`src/rtl/vend_ctrl_param_if.sv`:
```
// vend_ctrl_param_if: coin, vend and change handshake bundle for vend_ctrl_param.
// The master side is the acceptor/dispenser/hopper environment.
// The slave side is the vending controller.
interface vend_ctrl_param_if #(
  parameter int CREDIT_W = 8
);
  logic                coin_valid;
  logic [1:0]          coin_sel;
  logic                cancel;
  logic                vend_ack;
  logic                change_ack;
  logic [CREDIT_W-1:0] credit;
  logic                vend_req;
  logic                change_valid;
  logic [1:0]          change_coin;
  logic                coin_reject;
  logic                busy;

  modport master (
    output coin_valid, coin_sel, cancel, vend_ack, change_ack,
    input  credit, vend_req, change_valid, change_coin, coin_reject, busy
  );

  modport slave (
    input  coin_valid, coin_sel, cancel, vend_ack, change_ack,
    output credit, vend_req, change_valid, change_coin, coin_reject, busy
  );
endinterface

```
`src/rtl/vend_ctrl_param.sv`:
```
// vend_ctrl_param: parametrised coin vending controller.
// It accumulates credit from three coin values and requests a vend at PRICE.
// Change and refunds are paid out greedily, one coin per hopper ack.
// Optional feature macro: VEND_SALES_CNT_EN adds a saturating 16-bit sales_count output.
module vend_ctrl_param #(
  parameter int PRICE    = 30,
  parameter int CREDIT_W = 8,
  parameter int COIN_A   = 5,
  parameter int COIN_B   = 10,
  parameter int COIN_C   = 25
) (
  input  logic                  clk,
  input  logic                  rst,
  vend_ctrl_param_if.slave      bus
`ifdef VEND_SALES_CNT_EN
  ,
  output logic [15:0]           sales_count
`endif
);

  localparam logic [1:0] S_IDLE   = 2'd0;
  localparam logic [1:0] S_ACCUM  = 2'd1;
  localparam logic [1:0] S_VEND   = 2'd2;
  localparam logic [1:0] S_CHANGE = 2'd3;

  localparam int SW = CREDIT_W + 1;
  localparam logic [CREDIT_W:0]   VAL_A   = SW'(COIN_A);
  localparam logic [CREDIT_W:0]   VAL_B   = SW'(COIN_B);
  localparam logic [CREDIT_W:0]   VAL_C   = SW'(COIN_C);
  localparam logic [CREDIT_W:0]   PRICE_W = SW'(PRICE);
  localparam logic [CREDIT_W-1:0] PRICE_C = CREDIT_W'(PRICE);

  logic [1:0]          state;
  logic [CREDIT_W-1:0] credit_q;
  logic                reject_q;

  logic [CREDIT_W:0]   coin_val;
  logic [CREDIT_W:0]   cred_ext;
  logic [CREDIT_W:0]   sum;
  logic [CREDIT_W:0]   greedy_val;
  logic [1:0]          greedy_code;
  logic                cancel_take;
  logic                coin_ok;

  // Decode the presented coin, form the extended sum and pick the largest change coin that fits
  always_comb begin
    coin_val    = '0;
    greedy_val  = '0;
    greedy_code = 2'b00;
    case (bus.coin_sel)
      2'b01:   coin_val = VAL_A;
      2'b10:   coin_val = VAL_B;
      2'b11:   coin_val = VAL_C;
      default: coin_val = '0;
    endcase
    cred_ext = {1'b0, credit_q};
    sum      = cred_ext + coin_val;
    if (cred_ext >= VAL_C) begin
      greedy_val  = VAL_C;
      greedy_code = 2'b11;
    end else if (cred_ext >= VAL_B) begin
      greedy_val  = VAL_B;
      greedy_code = 2'b10;
    end else if (cred_ext >= VAL_A) begin
      greedy_val  = VAL_A;
      greedy_code = 2'b01;
    end
    cancel_take = (state == S_ACCUM) && bus.cancel;
    coin_ok     = bus.coin_valid && (bus.coin_sel != 2'b00) && !sum[CREDIT_W] &&
                  ((state == S_IDLE) || (state == S_ACCUM)) && !cancel_take;
  end

  // Main state/credit register; a refund wins over a coin arriving in the same cycle
  always_ff @(posedge clk) begin
    if (rst) begin
      state    <= S_IDLE;
      credit_q <= '0;
      reject_q <= 1'b0;
    end else begin
      reject_q <= bus.coin_valid && !coin_ok;
      case (state)
        S_IDLE, S_ACCUM: begin
          if (cancel_take) begin
            state <= S_CHANGE;
          end else if (coin_ok) begin
            credit_q <= sum[CREDIT_W-1:0];
            state    <= (sum >= PRICE_W) ? S_VEND : S_ACCUM;
          end
        end
        S_VEND: begin
          if (bus.vend_ack) begin
            credit_q <= credit_q - PRICE_C;
            state    <= (credit_q == PRICE_C) ? S_IDLE : S_CHANGE;
          end
        end
        S_CHANGE: begin
          if (bus.change_ack) begin
            if ((greedy_val == '0) || (cred_ext == greedy_val)) begin
              credit_q <= '0;
              state    <= S_IDLE;
            end else begin
              credit_q <= credit_q - greedy_val[CREDIT_W-1:0];
            end
          end
        end
        default: state <= S_IDLE;
      endcase
    end
  end

`ifdef VEND_SALES_CNT_EN
  // Count accepted vends, sticking at the top value instead of wrapping
  always_ff @(posedge clk) begin
    if (rst) begin
      sales_count <= 16'h0000;
    end else if ((state == S_VEND) && bus.vend_ack && (sales_count != 16'hFFFF)) begin
      sales_count <= sales_count + 16'h0001;
    end
  end
`endif

  assign bus.credit       = credit_q;
  assign bus.vend_req     = (state == S_VEND);
  assign bus.change_valid = (state == S_CHANGE);
  assign bus.change_coin  = (state == S_CHANGE) ? greedy_code : 2'b00;
  assign bus.coin_reject  = reject_q;
  assign bus.busy         = (state == S_VEND) || (state == S_CHANGE);

endmodule

```
`src/flat_wrapper.sv`:
```
// flat-port wrapper written by rule: the top's interface ports become plain ports
module vend_ctrl_param_flat 
#(
  parameter int PRICE    = 30,
  parameter int CREDIT_W = 8,
  parameter int COIN_A   = 5,
  parameter int COIN_B   = 10,
  parameter int COIN_C   = 25
)
  (clk, rst, bus_coin_valid, bus_coin_sel, bus_cancel, bus_vend_ack, bus_change_ack, bus_credit, bus_vend_req, bus_change_valid, bus_change_coin, bus_coin_reject, bus_busy);
  vend_ctrl_param_if #(.CREDIT_W(CREDIT_W)) bus_i ();
  input  logic clk;
  input  logic rst;
  input wire logic [$bits(bus_i.coin_valid)-1:0] bus_coin_valid;
  input wire logic [$bits(bus_i.coin_sel)-1:0] bus_coin_sel;
  input wire logic [$bits(bus_i.cancel)-1:0] bus_cancel;
  input wire logic [$bits(bus_i.vend_ack)-1:0] bus_vend_ack;
  input wire logic [$bits(bus_i.change_ack)-1:0] bus_change_ack;
  output wire logic [$bits(bus_i.credit)-1:0] bus_credit;
  output wire logic [$bits(bus_i.vend_req)-1:0] bus_vend_req;
  output wire logic [$bits(bus_i.change_valid)-1:0] bus_change_valid;
  output wire logic [$bits(bus_i.change_coin)-1:0] bus_change_coin;
  output wire logic [$bits(bus_i.coin_reject)-1:0] bus_coin_reject;
  output wire logic [$bits(bus_i.busy)-1:0] bus_busy;
  assign bus_i.coin_valid = bus_coin_valid;
  assign bus_i.coin_sel = bus_coin_sel;
  assign bus_i.cancel = bus_cancel;
  assign bus_i.vend_ack = bus_vend_ack;
  assign bus_i.change_ack = bus_change_ack;
  assign bus_credit = bus_i.credit;
  assign bus_vend_req = bus_i.vend_req;
  assign bus_change_valid = bus_i.change_valid;
  assign bus_change_coin = bus_i.change_coin;
  assign bus_coin_reject = bus_i.coin_reject;
  assign bus_busy = bus_i.busy;
  vend_ctrl_param #(.PRICE(PRICE), .CREDIT_W(CREDIT_W), .COIN_A(COIN_A), .COIN_B(COIN_B), .COIN_C(COIN_C)) u_core (.clk(clk), .rst(rst), .bus(bus_i));
endmodule
```
`config.mk`:
```
export PLATFORM = asap7
export DESIGN_NAME = vend_ctrl_param_flat
export DESIGN_NICKNAME = d
export VERILOG_FILES = /design/src/rtl/vend_ctrl_param_if.sv /design/src/rtl/vend_ctrl_param.sv /design/src/flat_wrapper.sv
export SDC_FILE = /design/constraint.sdc
export NUM_CORES = 1
export LEC_CHECK = 0
export BUFFER_PORTS_ARGS = -buffer_cell BUFx2_ASAP7_75t_R
export CAP_MARGIN = 20
export CORE_UTILIZATION = 60
export CORNER = BC
export CTS_BUF_LIST = BUFx8_ASAP7_75t_R
export CTS_CLUSTER_SIZE = 28
export DETAILED_ROUTE_END_ITERATION = 6
export GPL_ROUTABILITY_DRIVEN = 1
export GPL_TIMING_DRIVEN = 0
export PLACE_DENSITY = 0.95
export SYNTH_ARGS = -nofsm -noshare
export SYNTH_HDL_FRONTEND = slang
export SYNTH_SLANG_ARGS = --single-unit
```
`constraint.sdc`:
```
# times in ps, capacitances in fF
create_clock -name clk -period 460 [get_ports clk]
set_input_delay 138 -clock clk [delete_from_list [all_inputs] [get_ports clk]]
set_output_delay 138 -clock clk [all_outputs]
set_load 0.5 [all_outputs]
```
# Word level (Yosys, flattened, before mapping)
# Index checks and enable logic that the tools add are counted.
op_classes:
  shift: 0
  bitwise: 0
  multipliers: 0
  eq_ne: 14
  add_sub_neg: 3
  n_lt_le_gt_ge: 4
  n_reduce_logical: 18
  n_mux: 22
  n_div: 0
ops:
  columns: ["cell", "count"]
  rows:
  - ["2-to-1 mux 8 bit", 5]
  - ["one-hot mux 8 bit (3 select lines)", 1]
  - ["2-to-1 mux 2 bit", 10]
  - ["2-to-1 mux 9 bit", 2]
  - ["one-hot mux 5 bit (3 select lines)", 1]
  - ["adder 8 x 5 -> 9 bit", 1]
  - ["== test 8 x 9 -> 1 bit", 1]
  - [">= comparator 9 x 5 -> 1 bit (second input constant)", 1]
  - ["zero test 9 bit", 1]
  - ["== test 2 bit (second input constant)", 4]
  - ["== test 8 x 5 -> 1 bit (second input constant)", 1]
  - [">= comparator 8 x 3 -> 1 bit (second input constant)", 1]
  - [">= comparator 8 x 4 -> 1 bit (second input constant)", 1]
  - [">= comparator 8 x 5 -> 1 bit (second input constant)", 1]
  - ["AND reduction 4 bit", 2]
  - ["subtractor 8 x 5 -> 8 bit (second input constant)", 1]
  - ["subtractor 8 bit", 1]
  - ["logical AND 1 bit", 6]
  - ["!= test 2 bit (second input constant)", 3]
  - ["one-hot mux 2 bit (3 select lines)", 1]
  - ["== test 2 x 1 -> 1 bit (second input constant)", 2]
  - ["!= test 2 x 1 -> 1 bit (second input constant)", 2]
  - ["zero test 1 bit", 3]
  - ["logical OR 1 bit", 3]
  - ["other kinds (6)", 6]
word_totals:
  n_memories: 0
  mem_bits_rw: 0
  inputBits: 8
  rom_bits: 0
  latch_bits: 0
  register_bits: 11
  out_inout_bits: 14

# Longest topological paths before layout
# Gate-level depths: netlist of run 1.
depth:
  word_depth: 10
  mapped_depth: 14
  ltp_nobuf: 13

# Worst setup path before layout of run 1
# Ideal clock, no wire load.
synth_timing:
  path_type: "input -> register"
  startpoint: "input port bus_coin_sel[1]"
  endpoint: "register u_core.credit_q[6] (netlist: u_core.bus.credit[6])"
  setup_time_ps: 15.1
  cell_stages: 13
  path_buffers: 1
  slack_ps: 65.0
  t_arrival_ps: 380.0
  t_required_ps: 444.9
  cell_sequence: "BUFx2 -> NAND2x1 -> OA21x2 -> OAI21x1 -> AOI22x1 -> FAx1 -> INVx1 -> OR4x1 -> AO21x2 -> NAND2x2 -> AO221x1 -> AO32x1 -> OA21x2"
synth_between:
  elab_chain_cells: 9
  word_cells_on_any_way: 16
  classes_between: "add/sub: 1; eq/ne: 4; mux: 4; reduce/logical: 7"
synth_lines:
  columns: ["element", "line_no", "source"]
  rows:
  - ["from (decl)", "flat_wrapper.sv:15", "input wire logic [$bits(bus_i.coin_sel)-1:0] bus_coin_sel;"]
  - ["== test 2 bit / == test 2 x 1 -> 1 bit (equally long branches)", "vend_ctrl_param.sv:50", "case (bus.coin_sel)"]
  - ["one-hot mux 5 bit (3 select lines)", "vend_ctrl_param.sv:50", null]
  - ["adder 8 x 5 -> 9 bit", "vend_ctrl_param.sv:57", "sum = cred_ext + coin_val;"]
  - ["zero test 1 bit", "vend_ctrl_param.sv:69", "coin_ok = bus.coin_valid && (bus.coin_sel != 2'b00) && !sum[CREDIT_W] &&"]
  - ["logical AND 1 bit (2 in series)", "vend_ctrl_param.sv:69", null]
  - ["logical AND 1 bit", "vend_ctrl_param.sv:70", "((state == S_IDLE) || (state == S_ACCUM)) && !cancel_take;"]
  - ["!= test 2 x 1 -> 1 bit (no line)", null, null]
  - ["AND reduction 4 bit (no line)", null, null]
  - ["to (signal assigned)", "vend_ctrl_param.sv:86", "credit_q <= sum[CREDIT_W-1:0];"]
  - ["to (signal assigned)", "vend_ctrl_param.sv:92", "credit_q <= credit_q - PRICE_C;"]
  - ["to (signal assigned)", "vend_ctrl_param.sv:102", "credit_q <= credit_q - greedy_val[CREDIT_W-1:0];"]
  - ["to (decl)", "vend_ctrl_param.sv:34", "logic [CREDIT_W-1:0] credit_q;"]
# Parallel ways exist; a longest one is shown, timed or not. The select of a mux whose other input is x is not followed.
# A chain may end at the register's enable or synchronous reset.

# Worst setup path in the final report of run 1
# Same ends and word-level chain as after synthesis.

==> results.md, run 1 <==
- Status: complete, no violations
- P per Cell Area: 23,060 nW/um^2
- Worst reg2reg endpoint: u_core.bus.credit[6]
- Starting Density: 63.80%
- Top Ports: 22
- TNS Setup: 0 ps
- Clock Skew: 0.7041 ps
- Slowest stage delay, CP: 36 ps
- Via density: 7.275
- Number of port buffers: 20
- Clock Tree Buf Depth: 2
- Main area contributors after synthesis: DFFHQNx1 14%, AO21x1 11%, OA21x2 8.8%, AO32x1 5.0%, NAND2x1 4.9%
- LEAKAGE: 18.02 nW
- Share of cells above drive strength 1: 43.64%
- Synth warn: 1
- CP Class: in2reg
- Nets: 247
- CP Max Fanout: 10
- Fraction of the mapped netlist area in compound gates: 42.13%
- Fmax: 2506 MHz
- Vias after detailed routing: 2,037
- Placer Congestion: 0.5185
- Area Overhead vs Synth: 14.19%
- Wl on M2: 179 um
- CTS Sinks: 11
- Crit path max-delay cell type: OR4x1
- Post-synthesis xor/xnor area fraction: 7.625%
- Min Tclk post-route: 399.0 ps
- Final setup fails: 0
- First-pass GRT wire length: 866 um
- R2R depth: 13
- Synthesized net count: 222
- Post-Syn Area: 23.33 sq um
- Largest net degree at the start of global routing: 11
- Routed wl M3: 269 um
- Core footprint: 36.57 sq um
- CTS buffer count: 3
- Resize count post-CTS: 0
- CP Launch Type: primary input
- RR Startpoint: u_core.bus.credit[3]
- CTS tree: built
- R2r setup slk: 104 ps
- Yosys top cell by area: DFFHQNx1
- Max VDD drop: 6.253 mV
- Pre-CTS WS: 27.15 ps
- WP data required: 484 ps
- Sequential fraction of the synthesis area: 13.75%
- Critical path endpoint: u_core.bus.credit[6]
- Worst setup EP type: register
- Drt total wl: 519 um
- DRT Pass-1 Iters: 4
- Rows: 22
- Worst hold path type: reg2reg
- Drt wl/cell: 1.854 um
- WP depth: 14
- Cells after Synth: 212
- Worst Setup SP: bus_coin_sel[1]
- Die height: 8.235 um
- M4 wire length: 60 um
- Netlist cell types: 35
- GRT Util Overall: 9.894%
- Worst Tran Pin Value: 60.37 ps
- CP Cell Sequence: BUFx2, BUFx2, NAND2x1, OA21x2, OAI21x1, AOI22x1, FAx1, INVx1, OR4x1, AO21x2, NAND2x2, AO221x1, AO32x1, OA21x2
- Hold_buf cts: 0
- Top FF cell, synth: DFFHQNx1
- Violation count after the first detailed-routing iteration: 41
- Clk slew on worst S/H paths: 9 ps
- RSZ-0062 raised after global routing: no
- Worst-case headroom to the max-slew limit: 81.13%
- Dpl hpwl: 400 um
- Fin. Hold Viols: 0
- Setup WS post-layout: 61.02 ps
- Vias in the first global route: 1,889
- Async set or reset register ratio after synthesis: 0%
- Post-synthesis area per instance: 0.1100 sq um
- MaxCap Viol Count: 0
- Crit path buffers/inverters: 3
- Kind of cell adding the most delay to the critical path: compound AO/OA/AOI/OAI gates
- Gr ovfl total: 0
- Simple-Gate Fraction of Synth Area: 23.44%
- Die area: 67.82 sq um
- H-tree depth: 1
- Setup bufs post-CTS: 0
- Post-synth top area share: 13.75%
- Crit share post-route: 86.74%
- Clock latency on the worst-skew pair: 32 ps
- Diode count: 0
- Largest family of logic cells by synthesized area: compound AO/OA/AOI/OAI gates
- Post-DRT Antenna Nets: 0
- Die Span X: 8.235 um
- Arr. time, crit path: 423 ps
- Max-slew violations: 0
- Clock Root Buffer: BUFx8
- Post-synthesis adder-cell area fraction: 1.750%
- Seq cells post-synth: 11
- Drt drc: 0
-- metrics by stage --
step / area (sq um) / total power, mW / util [%] / cells / hold WS [ps]
2_1_floorplan: 23.33 / 0.5106 / - / 212 / 54.73
3_3_place_gp: 26.07 / 0.5627 / 71.29 / 276 / 57.88
3_5_place_dp: 26.07 / 0.5670 / 71.29 / 276 / 58.96
4_1_cts: 26.64 / 0.6118 / 72.85 / 280 / 59.43
5_1_grt: 26.64 / 0.6325 / 72.85 / 280 / 60.96
6_report: 26.64 / 0.6142 / 72.85 / 280 / 59.98
-- layout make-up --
class | instances | area, sq um
inverters | 21 | 0.9914
clock buffers | 3 | 0.5249
fillers | 212 | 9.929
multi-input cells | 163 | 17.48
clock inverters | 1 | 0.04374
repair buffers | 20 | 1.458
well taps | 44 | 1.283
flip-flops and latches | 11 | 3.208
plain buffers | 17 | 1.648
-- where the power goes --
group | internal (mW) | total (mW) | switching, mW | leakage (nW)
Combinational | 0.257 | 0.495 | 0.238 | 15.8
Sequential | 0.0607 | 0.0754 | 0.0147 | 1.78
Clock | 0.0299 | 0.0437 | 0.0137 | 0.473
Total | 0.347 | 0.614 | 0.267 | 18.0
-- registers in the layout, indices dropped and copies added, names as in the netlist --
name,count
u_core.bus.coin_reject,1
u_core.bus.credit,8
u_core.state,2
-- cell families after synthesis --
logic type,Yosys count
XOR/XNOR,11
flip-flops,11
adder cells (fa/ha/maj),2
AND/OR/NAND/NOR,61
buffers and inverters,38
AO/OA/AOI/OAI,89
-- cell usage after synthesis, drive strengths merged, types with 2 or more instances --
| master | n |
|---|---|
| AND2 | 12 |
| AND3 | 10 |
| AO21 | 30 |
| AO22 | 2 |
| AO221 | 6 |
| AO32 | 10 |
| AOI211 | 4 |
| AOI22 | 3 |
| BUF | 17 |
| DFFHQN | 11 |
| FA | 2 |
| INV | 21 |
| NAND2 | 14 |
| NOR2 | 9 |
| OA21 | 20 |
| OA211 | 6 |
| OAI21 | 5 |
| OR2 | 7 |
| OR3 | 6 |
| OR4 | 2 |
| XNOR2 | 7 |
| XOR2 | 4 |
-- per-layer routing --
layer  part of all wire (%)  global-route usage, %  vias to the layer above
M1                        -                      -                      803
M2                       34                  21.53                     1069
M3                       52                  21.84                      153
M4                       12                  1.597                       12
M5                      1.9                  2.577                        0
M6                        0                      0                        0
M7                        0                      0                        -
-- worst min path at each step --
stage | startpoint | slack, ps | cells past startpoint | to
after CTS | u_core.bus.credit[7] | 59 | 2 | u_core.bus.credit[7]
after floorplan | u_core.bus.credit[7] | 55 | 2 | u_core.bus.credit[7]
after global placement | u_core.bus.credit[7] | 58 | 2 | u_core.bus.credit[7]
final | u_core.bus.credit[7] | 60 | 2 | u_core.bus.credit[7]
after detailed placement | u_core.bus.credit[7] | 59 | 2 | u_core.bus.credit[7]
after global routing | u_core.bus.credit[7] | 61 | 2 | u_core.bus.credit[7]
-- tightest hold or removal path: cells and delay by family (launching register included) --
family	cells	cell delay [ps]
flops	1	47
compound gates	2	23
-- placed cells by master (no fill, tap or decap), types with 4 or more instances in the layout --
master    count
AO21x1       28
BUFx3         5
XOR2x2        4
NAND2x1      13
XNOR2x2       6
AO32x1       10
OR3x1         6
AOI211x1      4
INVx1        19
BUFx6f        4
AND3x1        9
OAI21x1       5
NOR2x1        9
AO221x1       6
BUFx2        27
AND2x2       12
DFFHQNx1     11
OA211x2       6
OA21x2       20
OR2x2         7
(Power assumes the default switching activity.)
==> run 2, diff against run 1 <==
--- a/config.mk
+++ b/config.mk
@@ -5,8 +5,9 @@
 export SDC_FILE = /design/constraint.sdc
 export NUM_CORES = 1
 export LEC_CHECK = 0
-export BUFFER_PORTS_ARGS = -buffer_cell BUFx2_ASAP7_75t_R
+export BUFFER_PORTS_ARGS = -buffer_cell BUFx4_ASAP7_75t_R
 export CAP_MARGIN = 20
+export CORE_MARGIN = 3
 export CORE_UTILIZATION = 60
 export CORNER = BC
 export CTS_BUF_LIST = BUFx8_ASAP7_75t_R
@@ -15,6 +16,7 @@
 export GPL_ROUTABILITY_DRIVEN = 1
 export GPL_TIMING_DRIVEN = 0
 export PLACE_DENSITY = 0.95
+export SLEW_MARGIN = 25
 export SYNTH_ARGS = -nofsm -noshare
 export SYNTH_HDL_FRONTEND = slang
 export SYNTH_SLANG_ARGS = --single-unit
==> run 2 against run 1 <==
Against the previous run: final cell count stayed put; combinational power is 2% higher; sequential share of layout area is 0.26 points lower; first-iteration DRC count grew to 2.7 times the previous value; clock power is 2% higher.
==> results.md, run 2 (same netlist as run 1, synthesis figures left out) <==
- Clock Tree Buf Depth: 2 (unchanged)
- CP Launch Type: primary input
- R2R depth: 13 (unchanged)
- CTS buffer count: 3 (unchanged)
- LEAKAGE: 18.68 nW (+3.7%)
- Worst Hold End: u_core.bus.credit[7]
- Drt wl/cell: 2.011 um (+8.5%)
- Max reg flops: 8 (unchanged)
- Starting Density: 63.24% (-0.55 points)
- CP dominant cell by count: OA21x2
- Status: complete, no violations
- Slowest stage delay, CP: 36 ps (about the same)
- M4 wire length: 75 um (+25%)
- RR Startpoint: u_core.bus.credit[3]
- Crit path max-delay cell type: OR4x1
- Drt total wl: 563 um (+8.5%)
- Fin. Hold Viols: 0 (unchanged)
- Worst reg2reg endpoint: u_core.bus.credit[6]
- CTS Sinks: 11 (unchanged)
- Number of port buffers: 20 (unchanged)
- Hold Path Cell Cnt: 2 (unchanged)
- Placer Congestion: 0.5089 (-1.9%)
- Commonest non-fill, non-tap cells in the layout: 28 x AO21x1, 20 x OA21x2, 20 x BUFx4
- Top Ports: 22 (unchanged)
- Hold path start: u_core.bus.credit[7]
- DRT Pass-1 Iters: 4 (unchanged)
- Resize count post-CTS: 0 (unchanged)
- WP data required: 484 ps (about the same)
- First-pass GRT wire length: 887 um (+2.4%)
- P per Cell Area: 22,920 nW/um^2 (-0.61%)
- GRT Util Overall: 4.446% (-5.4 points)
- Arr. time, crit path: 427 ps (+4 ps)
- Clock Skew: 0.9394 ps (+0.2353 ps)
- Via density: 7.375 (+1.4%)
- CP Class: in2reg
- Worst hold path type: reg2reg
- MaxCap Viol Count: 0 (unchanged)
- Diode count: 0 (unchanged)
- CP Cell Sequence: BUFx4, BUFx2, NAND2x1, OA21x2, OAI21x1, AOI22x1, FAx1, INVx1, OR4x1, AO21x2, NAND2x2, AO221x1, AO32x1, OA21x2
- Wl on M2: 200 um (+12%)
- CP Max Fanout: 10 (unchanged)
- # fillers: 191 (-9.9%)
- Fmax: 2480 MHz (-1.1%)
- Core footprint: 36.89 sq um (+0.88%)
- Final setup fails: 0 (unchanged)
- RSZ-0062 raised after global routing: no
- Die height: 12.24 um (+49%)
- Die area: 149.7 sq um (+120%)
- Area Overhead vs Synth: 16.75%
- Min Tclk post-route: 403.2 ps (+4.258 ps)
- Dpl hpwl: 444.8 um (+11%)
- H-tree depth: 1 (unchanged)
- Gr ovfl total: 0 (unchanged)
- CTS tree: built
- Commonest non-fill, non-tap cell in the layout: AO21x1
- Utilization after layout: 73.83% (+0.99 points)
- Vias after detailed routing: 2,065 (+1.4%)
- Worst Tran Pin Value: 56.79 ps (-3.578 ps)
- Clock Root Buffer: BUFx8
- Max VDD drop: 6.416 mV (+2.6%)
- Routed wl M3: 278 um (+3.3%)
- Post-DRT Antenna Nets: 0 (unchanged)
- Clk slew on worst S/H paths: 9 ps (about the same)
- R2r setup slk: 101 ps (-3 ps)
- TNS Setup: 0 ps (unchanged)
- Vias in the first global route: 1,855 (-1.8%)
- Drt drc: 0 (unchanged)
- Nets: 247 (unchanged)
- Crit share post-route: 87.66% (+0.93 points)
- Violation count after the first detailed-routing iteration: 112 (+170%)
- Setup bufs post-CTS: 0 (unchanged)
- Hold_buf cts: 0 (unchanged)
- Die Span X: 12.24 um (+49%)
- Largest net degree at the start of global routing: 11 (unchanged)
- Worst-case headroom to the max-slew limit: 82.25% (+1.1 points)
- Share of cells above drive strength 1: 44.07% (+0.42 points)
- Rows: 22 (unchanged)
- Max-slew violations: 0 (unchanged)
- Clock latency on the worst-skew pair: 32 ps (about the same)
- Worst setup EP type: register
==> run 2: changes by cell type in the layout (fill, tap and decap cells not counted) <==
| cell | previous run | this run |
|---|---|---|
| INVx1 | 19 | 18 |
| BUFx2 | 27 | 7 |
| BUFx4 | 0 | 20 |
| INVx2 | 2 | 3 |
==> run 2: cell type report <==
type | instances | area, sq um | share of cell area (%)
multi-input cells | 163 | 17.48 | 64.19
flip-flops and latches | 11 | 3.208 | 11.78
repair buffers | 20 | 2.041 | 7.495
plain buffers | 17 | 1.648 | 6.049
well taps | 44 | 1.283 | 4.711
inverters | 21 | 0.9914 | 3.640
clock buffers | 3 | 0.5249 | 1.927
clock inverters | 1 | 0.05832 | 0.2141
==> run 2: layer usage <==
layer | vias up | share of wire (%) | track usage (%)
M7 | - | 0 | 0
M6 | 0 | 0 | 0
M5 | 0 | 1.6 | 1.135
M4 | 9 | 13 | 1.063
M3 | 159 | 49 | 8.857
M2 | 1095 | 36 | 10.28
M1 | 802 | - | -
==> run 2: worst max-delay path by stage <==
| stage | startpoint | to | cells past startpoint |
|---|---|---|---|
| finish | bus_coin_sel[1] | u_core.bus.credit[6] | 14 |
| global route | bus_coin_sel[1] | u_core.bus.credit[6] | 14 |
| CTS | bus_coin_sel[1] | u_core.bus.credit[6] | 14 |
| detailed placement | bus_coin_sel[1] | u_core.bus.credit[6] | 14 |
| global placement | bus_coin_sel[1] | u_core.bus.credit[6] | 14 |
| floorplan | bus_coin_sel[1] | u_core.bus.credit[6] | 13 |
==> run 2: per-stage QoR <==
step | instance area [sq um] | std cells | worst slack (ps) | hold WS (ps) | power (mW)
2_1_floorplan | 23.33 | 212 | 64.98 | 54.73 | 0.5106
3_3_place_gp | 26.65 | 276 | 24.08 | 57.34 | 0.5734
3_5_place_dp | 26.65 | 276 | 21.14 | 58.01 | 0.5788
4_1_cts | 27.24 | 280 | 59.70 | 58.13 | 0.6236
5_1_grt | 27.24 | 280 | 48.29 | 60.84 | 0.6467
6_report | 27.24 | 280 | 56.76 | 58.16 | 0.6241
==> run 2: power by group <==
group | total [mW] | switching [mW] | internal (mW)
Clock | 0.0447 | 0.0146 | 0.0301
Combinational | 0.504 | 0.237 | 0.267
Sequential | 0.0755 | 0.0148 | 0.0607
==> run 2: worst max-delay path, delay by kind of cell <==
family                     cells  cell delay (ps)
and+or+nand+nor                3               69
adders and majority gates      1               30
AOI/OAI and AO/OA              7              124
buffers and inverters          3               61
==> run 3, diff against run 2 <==
--- a/config.mk
+++ b/config.mk
@@ -14,7 +14,6 @@
 export CTS_CLUSTER_SIZE = 28
 export DETAILED_ROUTE_END_ITERATION = 6
 export GPL_ROUTABILITY_DRIVEN = 1
-export GPL_TIMING_DRIVEN = 0
 export PLACE_DENSITY = 0.95
 export SLEW_MARGIN = 25
 export SYNTH_ARGS = -nofsm -noshare
==> run 3 against run 2 <==
Against the previous run: core utilization fell by 3.5 points; first-iteration DRC count fell by 19%; clock-buffer cell count did not move; combinational power fell by 9.9%; critical endpoint unchanged.
==> results.md, run 3 (same netlist as run 1, synthesis figures left out) <==
- Drt total wl: 556 um (-1.2%)
- Worst-case headroom to the max-slew limit: 56.63% (-26 points)
- Pre-CTS WS: 36.79 ps (+15.65 ps)
- Status: complete, no violations
- Starting Density: 63.24% (unchanged)
- Clock Root Buffer: BUFx8
- Clock Tree Buf Depth: 2 (unchanged)
- Crit share post-route: 84.68% (-3.0 points)
- M4 wire length: 70 um (-6.7%)
- Worst Hold End: u_core.bus.credit[7]
- Worst Tran Pin Value: 138.8 ps (+82.00 ps)
- CP Class: in2reg
- Hold Path Cell Cnt: 2 (unchanged)
- Max-slew violations: 0 (unchanged)
- WP data required: 484 ps (about the same)
- Hold_buf cts: 0 (unchanged)
- Worst hold path type: reg2reg
- Via density: 7.667 (+4.0%)
- Largest net degree at the start of global routing: 24 (+13)
- Die Span X: 12.24 um (unchanged)
- Number of port buffers: 21 (+5.0%)
- Violation count after the first detailed-routing iteration: 91 (-19%)
- CP Max Fanout: 10 (unchanged)
- Max reg flops: 8 (unchanged)
- Final setup fails: 0 (unchanged)
- Arr. time, crit path: 413 ps (-14 ps)
- Commonest non-fill, non-tap cells in the layout: 28 x AO21x1, 21 x BUFx4, 20 x OA21x2
- Share of cells above drive strength 1: 40.36% (-3.7 points)
- R2R depth: 10 (-3)
- TNS Setup: 0 ps (unchanged)
- Top Ports: 22 (unchanged)
- H-tree depth: 1 (unchanged)
- Rows: 22 (unchanged)
- Setup bufs post-CTS: 0 (unchanged)
- Clock latency on the worst-skew pair: 32 ps (about the same)
- CTS buffer count: 3 (unchanged)
- Dpl hpwl: 421 um (-5.4%)
- RR Startpoint: u_core.bus.credit[3]
- DRT Pass-1 Iters: 4 (unchanged)
- Post-DRT Antenna Nets: 0 (unchanged)
- Fin. Hold Viols: 0 (unchanged)
- CTS tree: built
- Core footprint: 36.89 sq um (unchanged)
- Hold path start: u_core.bus.credit[7]
- Drt drc: 0 (unchanged)
- RSZ-0062 raised after global routing: no
- Diode count: 0 (unchanged)
- Wl on M2: 202 um (+1.0%)
- CP Launch Type: primary input
- Worst reg2reg endpoint: u_core.bus.credit[6]
- Clock Skew: 0.7537 ps (-0.1857 ps)
- Commonest non-fill, non-tap cell in the layout: AO21x1
- Vias after detailed routing: 2,047 (-0.87%)
- GRT Util Overall: 4.405% (-0.041 points)
- First-pass GRT wire length: 884 um (-0.34%)
- R2r setup slk: 111 ps (+10 ps)
- Worst setup EP type: register
- Area Overhead vs Synth: 11.19%
- CTS Sinks: 11 (unchanged)
- MaxCap Viol Count: 0 (unchanged)
- Placer Congestion: 0.5016 (-1.4%)
- Routed wl M3: 268 um (-3.6%)
- Die height: 12.24 um (unchanged)
- Nets: 234 (-5.3%)
- Resize count post-CTS: 0 (unchanged)
- Setup WS post-layout: 70.48 ps (+13.72 ps)
- Min Tclk post-route: 389.5 ps (-13.72 ps)
- LEAKAGE: 17.03 nW (-8.8%)
- P per Cell Area: 23,060 nW/um^2 (+0.63%)
- Fmax: 2567 MHz (+3.5%)
- Clk slew on worst S/H paths: 9 ps (about the same)
- Max VDD drop: 5.956 mV (-7.2%)
- Vias in the first global route: 1,813 (-2.3%)
- Gr ovfl total: 0 (unchanged)
- Drt wl/cell: 2.082 um (+3.6%)
- Die area: 149.7 sq um (unchanged)
[run 3: where the power goes]
group / internal, mW / switching (mW) / total, mW
combinational: 0.246 / 0.208 / 0.454
clock: 0.0299 / 0.0137 / 0.0437
sequential: 0.0609 / 0.0393 / 0.100
total: 0.337 / 0.261 / 0.598
[run 3: through the flow]
| stage | instances | cell area (sq um) | total power, mW | util, % | hold slack [ps] |
|---|---|---|---|---|---|
| after floorplan | 212 | 23.33 | 0.5106 | - | 54.73 |
| after global placement | 263 | 25.37 | 0.5469 | 68.77 | 58.69 |
| after detailed placement | 263 | 25.37 | 0.5513 | 68.77 | 59.13 |
| after CTS | 267 | 25.94 | 0.5958 | 70.32 | 60.15 |
| after global routing | 267 | 25.94 | 0.6198 | 70.32 | 63.02 |
| final | 267 | 25.94 | 0.5982 | 70.32 | 61.08 |
[run 3: worst max-delay path: stages]
cell,delay [ps]
BUFx4,20
INVx1,14
OA21x2,20
OAI21x1,11
AOI22x1,14
FAx1,31
INVx1,21
OR4x1,35
AO21x2,29
NAND2x2,21
AO221x1,20
AO32x1,19
OA21x2,16
[run 3: cell type report]
| type | instances | area [sq um] |
|---|---|---|
| clock buffer | 3 | 0.5249 |
| clock inverter | 1 | 0.04374 |
| fill | 210 | 10.95 |
| inverter | 21 | 0.9914 |
| multi-input combinational | 163 | 17.48 |
| sequential | 11 | 3.208 |
| tap | 44 | 1.283 |
| timing repair buffer | 24 | 2.406 |
[run 3: how the worst max path moves through the flow]
stage	slack, ps	cells after the start	startpoint	endpoint
3_5_place_dp	37	13	bus_coin_sel[0]	u_core.bus.credit[6]
4_1_cts	74	13	bus_coin_sel[0]	u_core.bus.credit[6]
6_report	70	13	bus_coin_sel[0]	u_core.bus.credit[6]
3_3_place_gp	46	13	bus_coin_sel[0]	u_core.bus.credit[6]
5_1_grt	64	13	bus_coin_sel[0]	u_core.bus.credit[6]
2_1_floorplan	65	13	bus_coin_sel[1]	u_core.bus.credit[6]
[run 3: per-layer routing]
layer | up-vias | GRT usage (%) | share of wire, %
M7 | - | 0 | 0
M6 | 0 | 0 | 0
M5 | 0 | 1.432 | 2.3
M4 | 13 | 1.063 | 13
M3 | 172 | 8.454 | 48
M2 | 1085 | 10.28 | 36
M1 | 777 | - | -
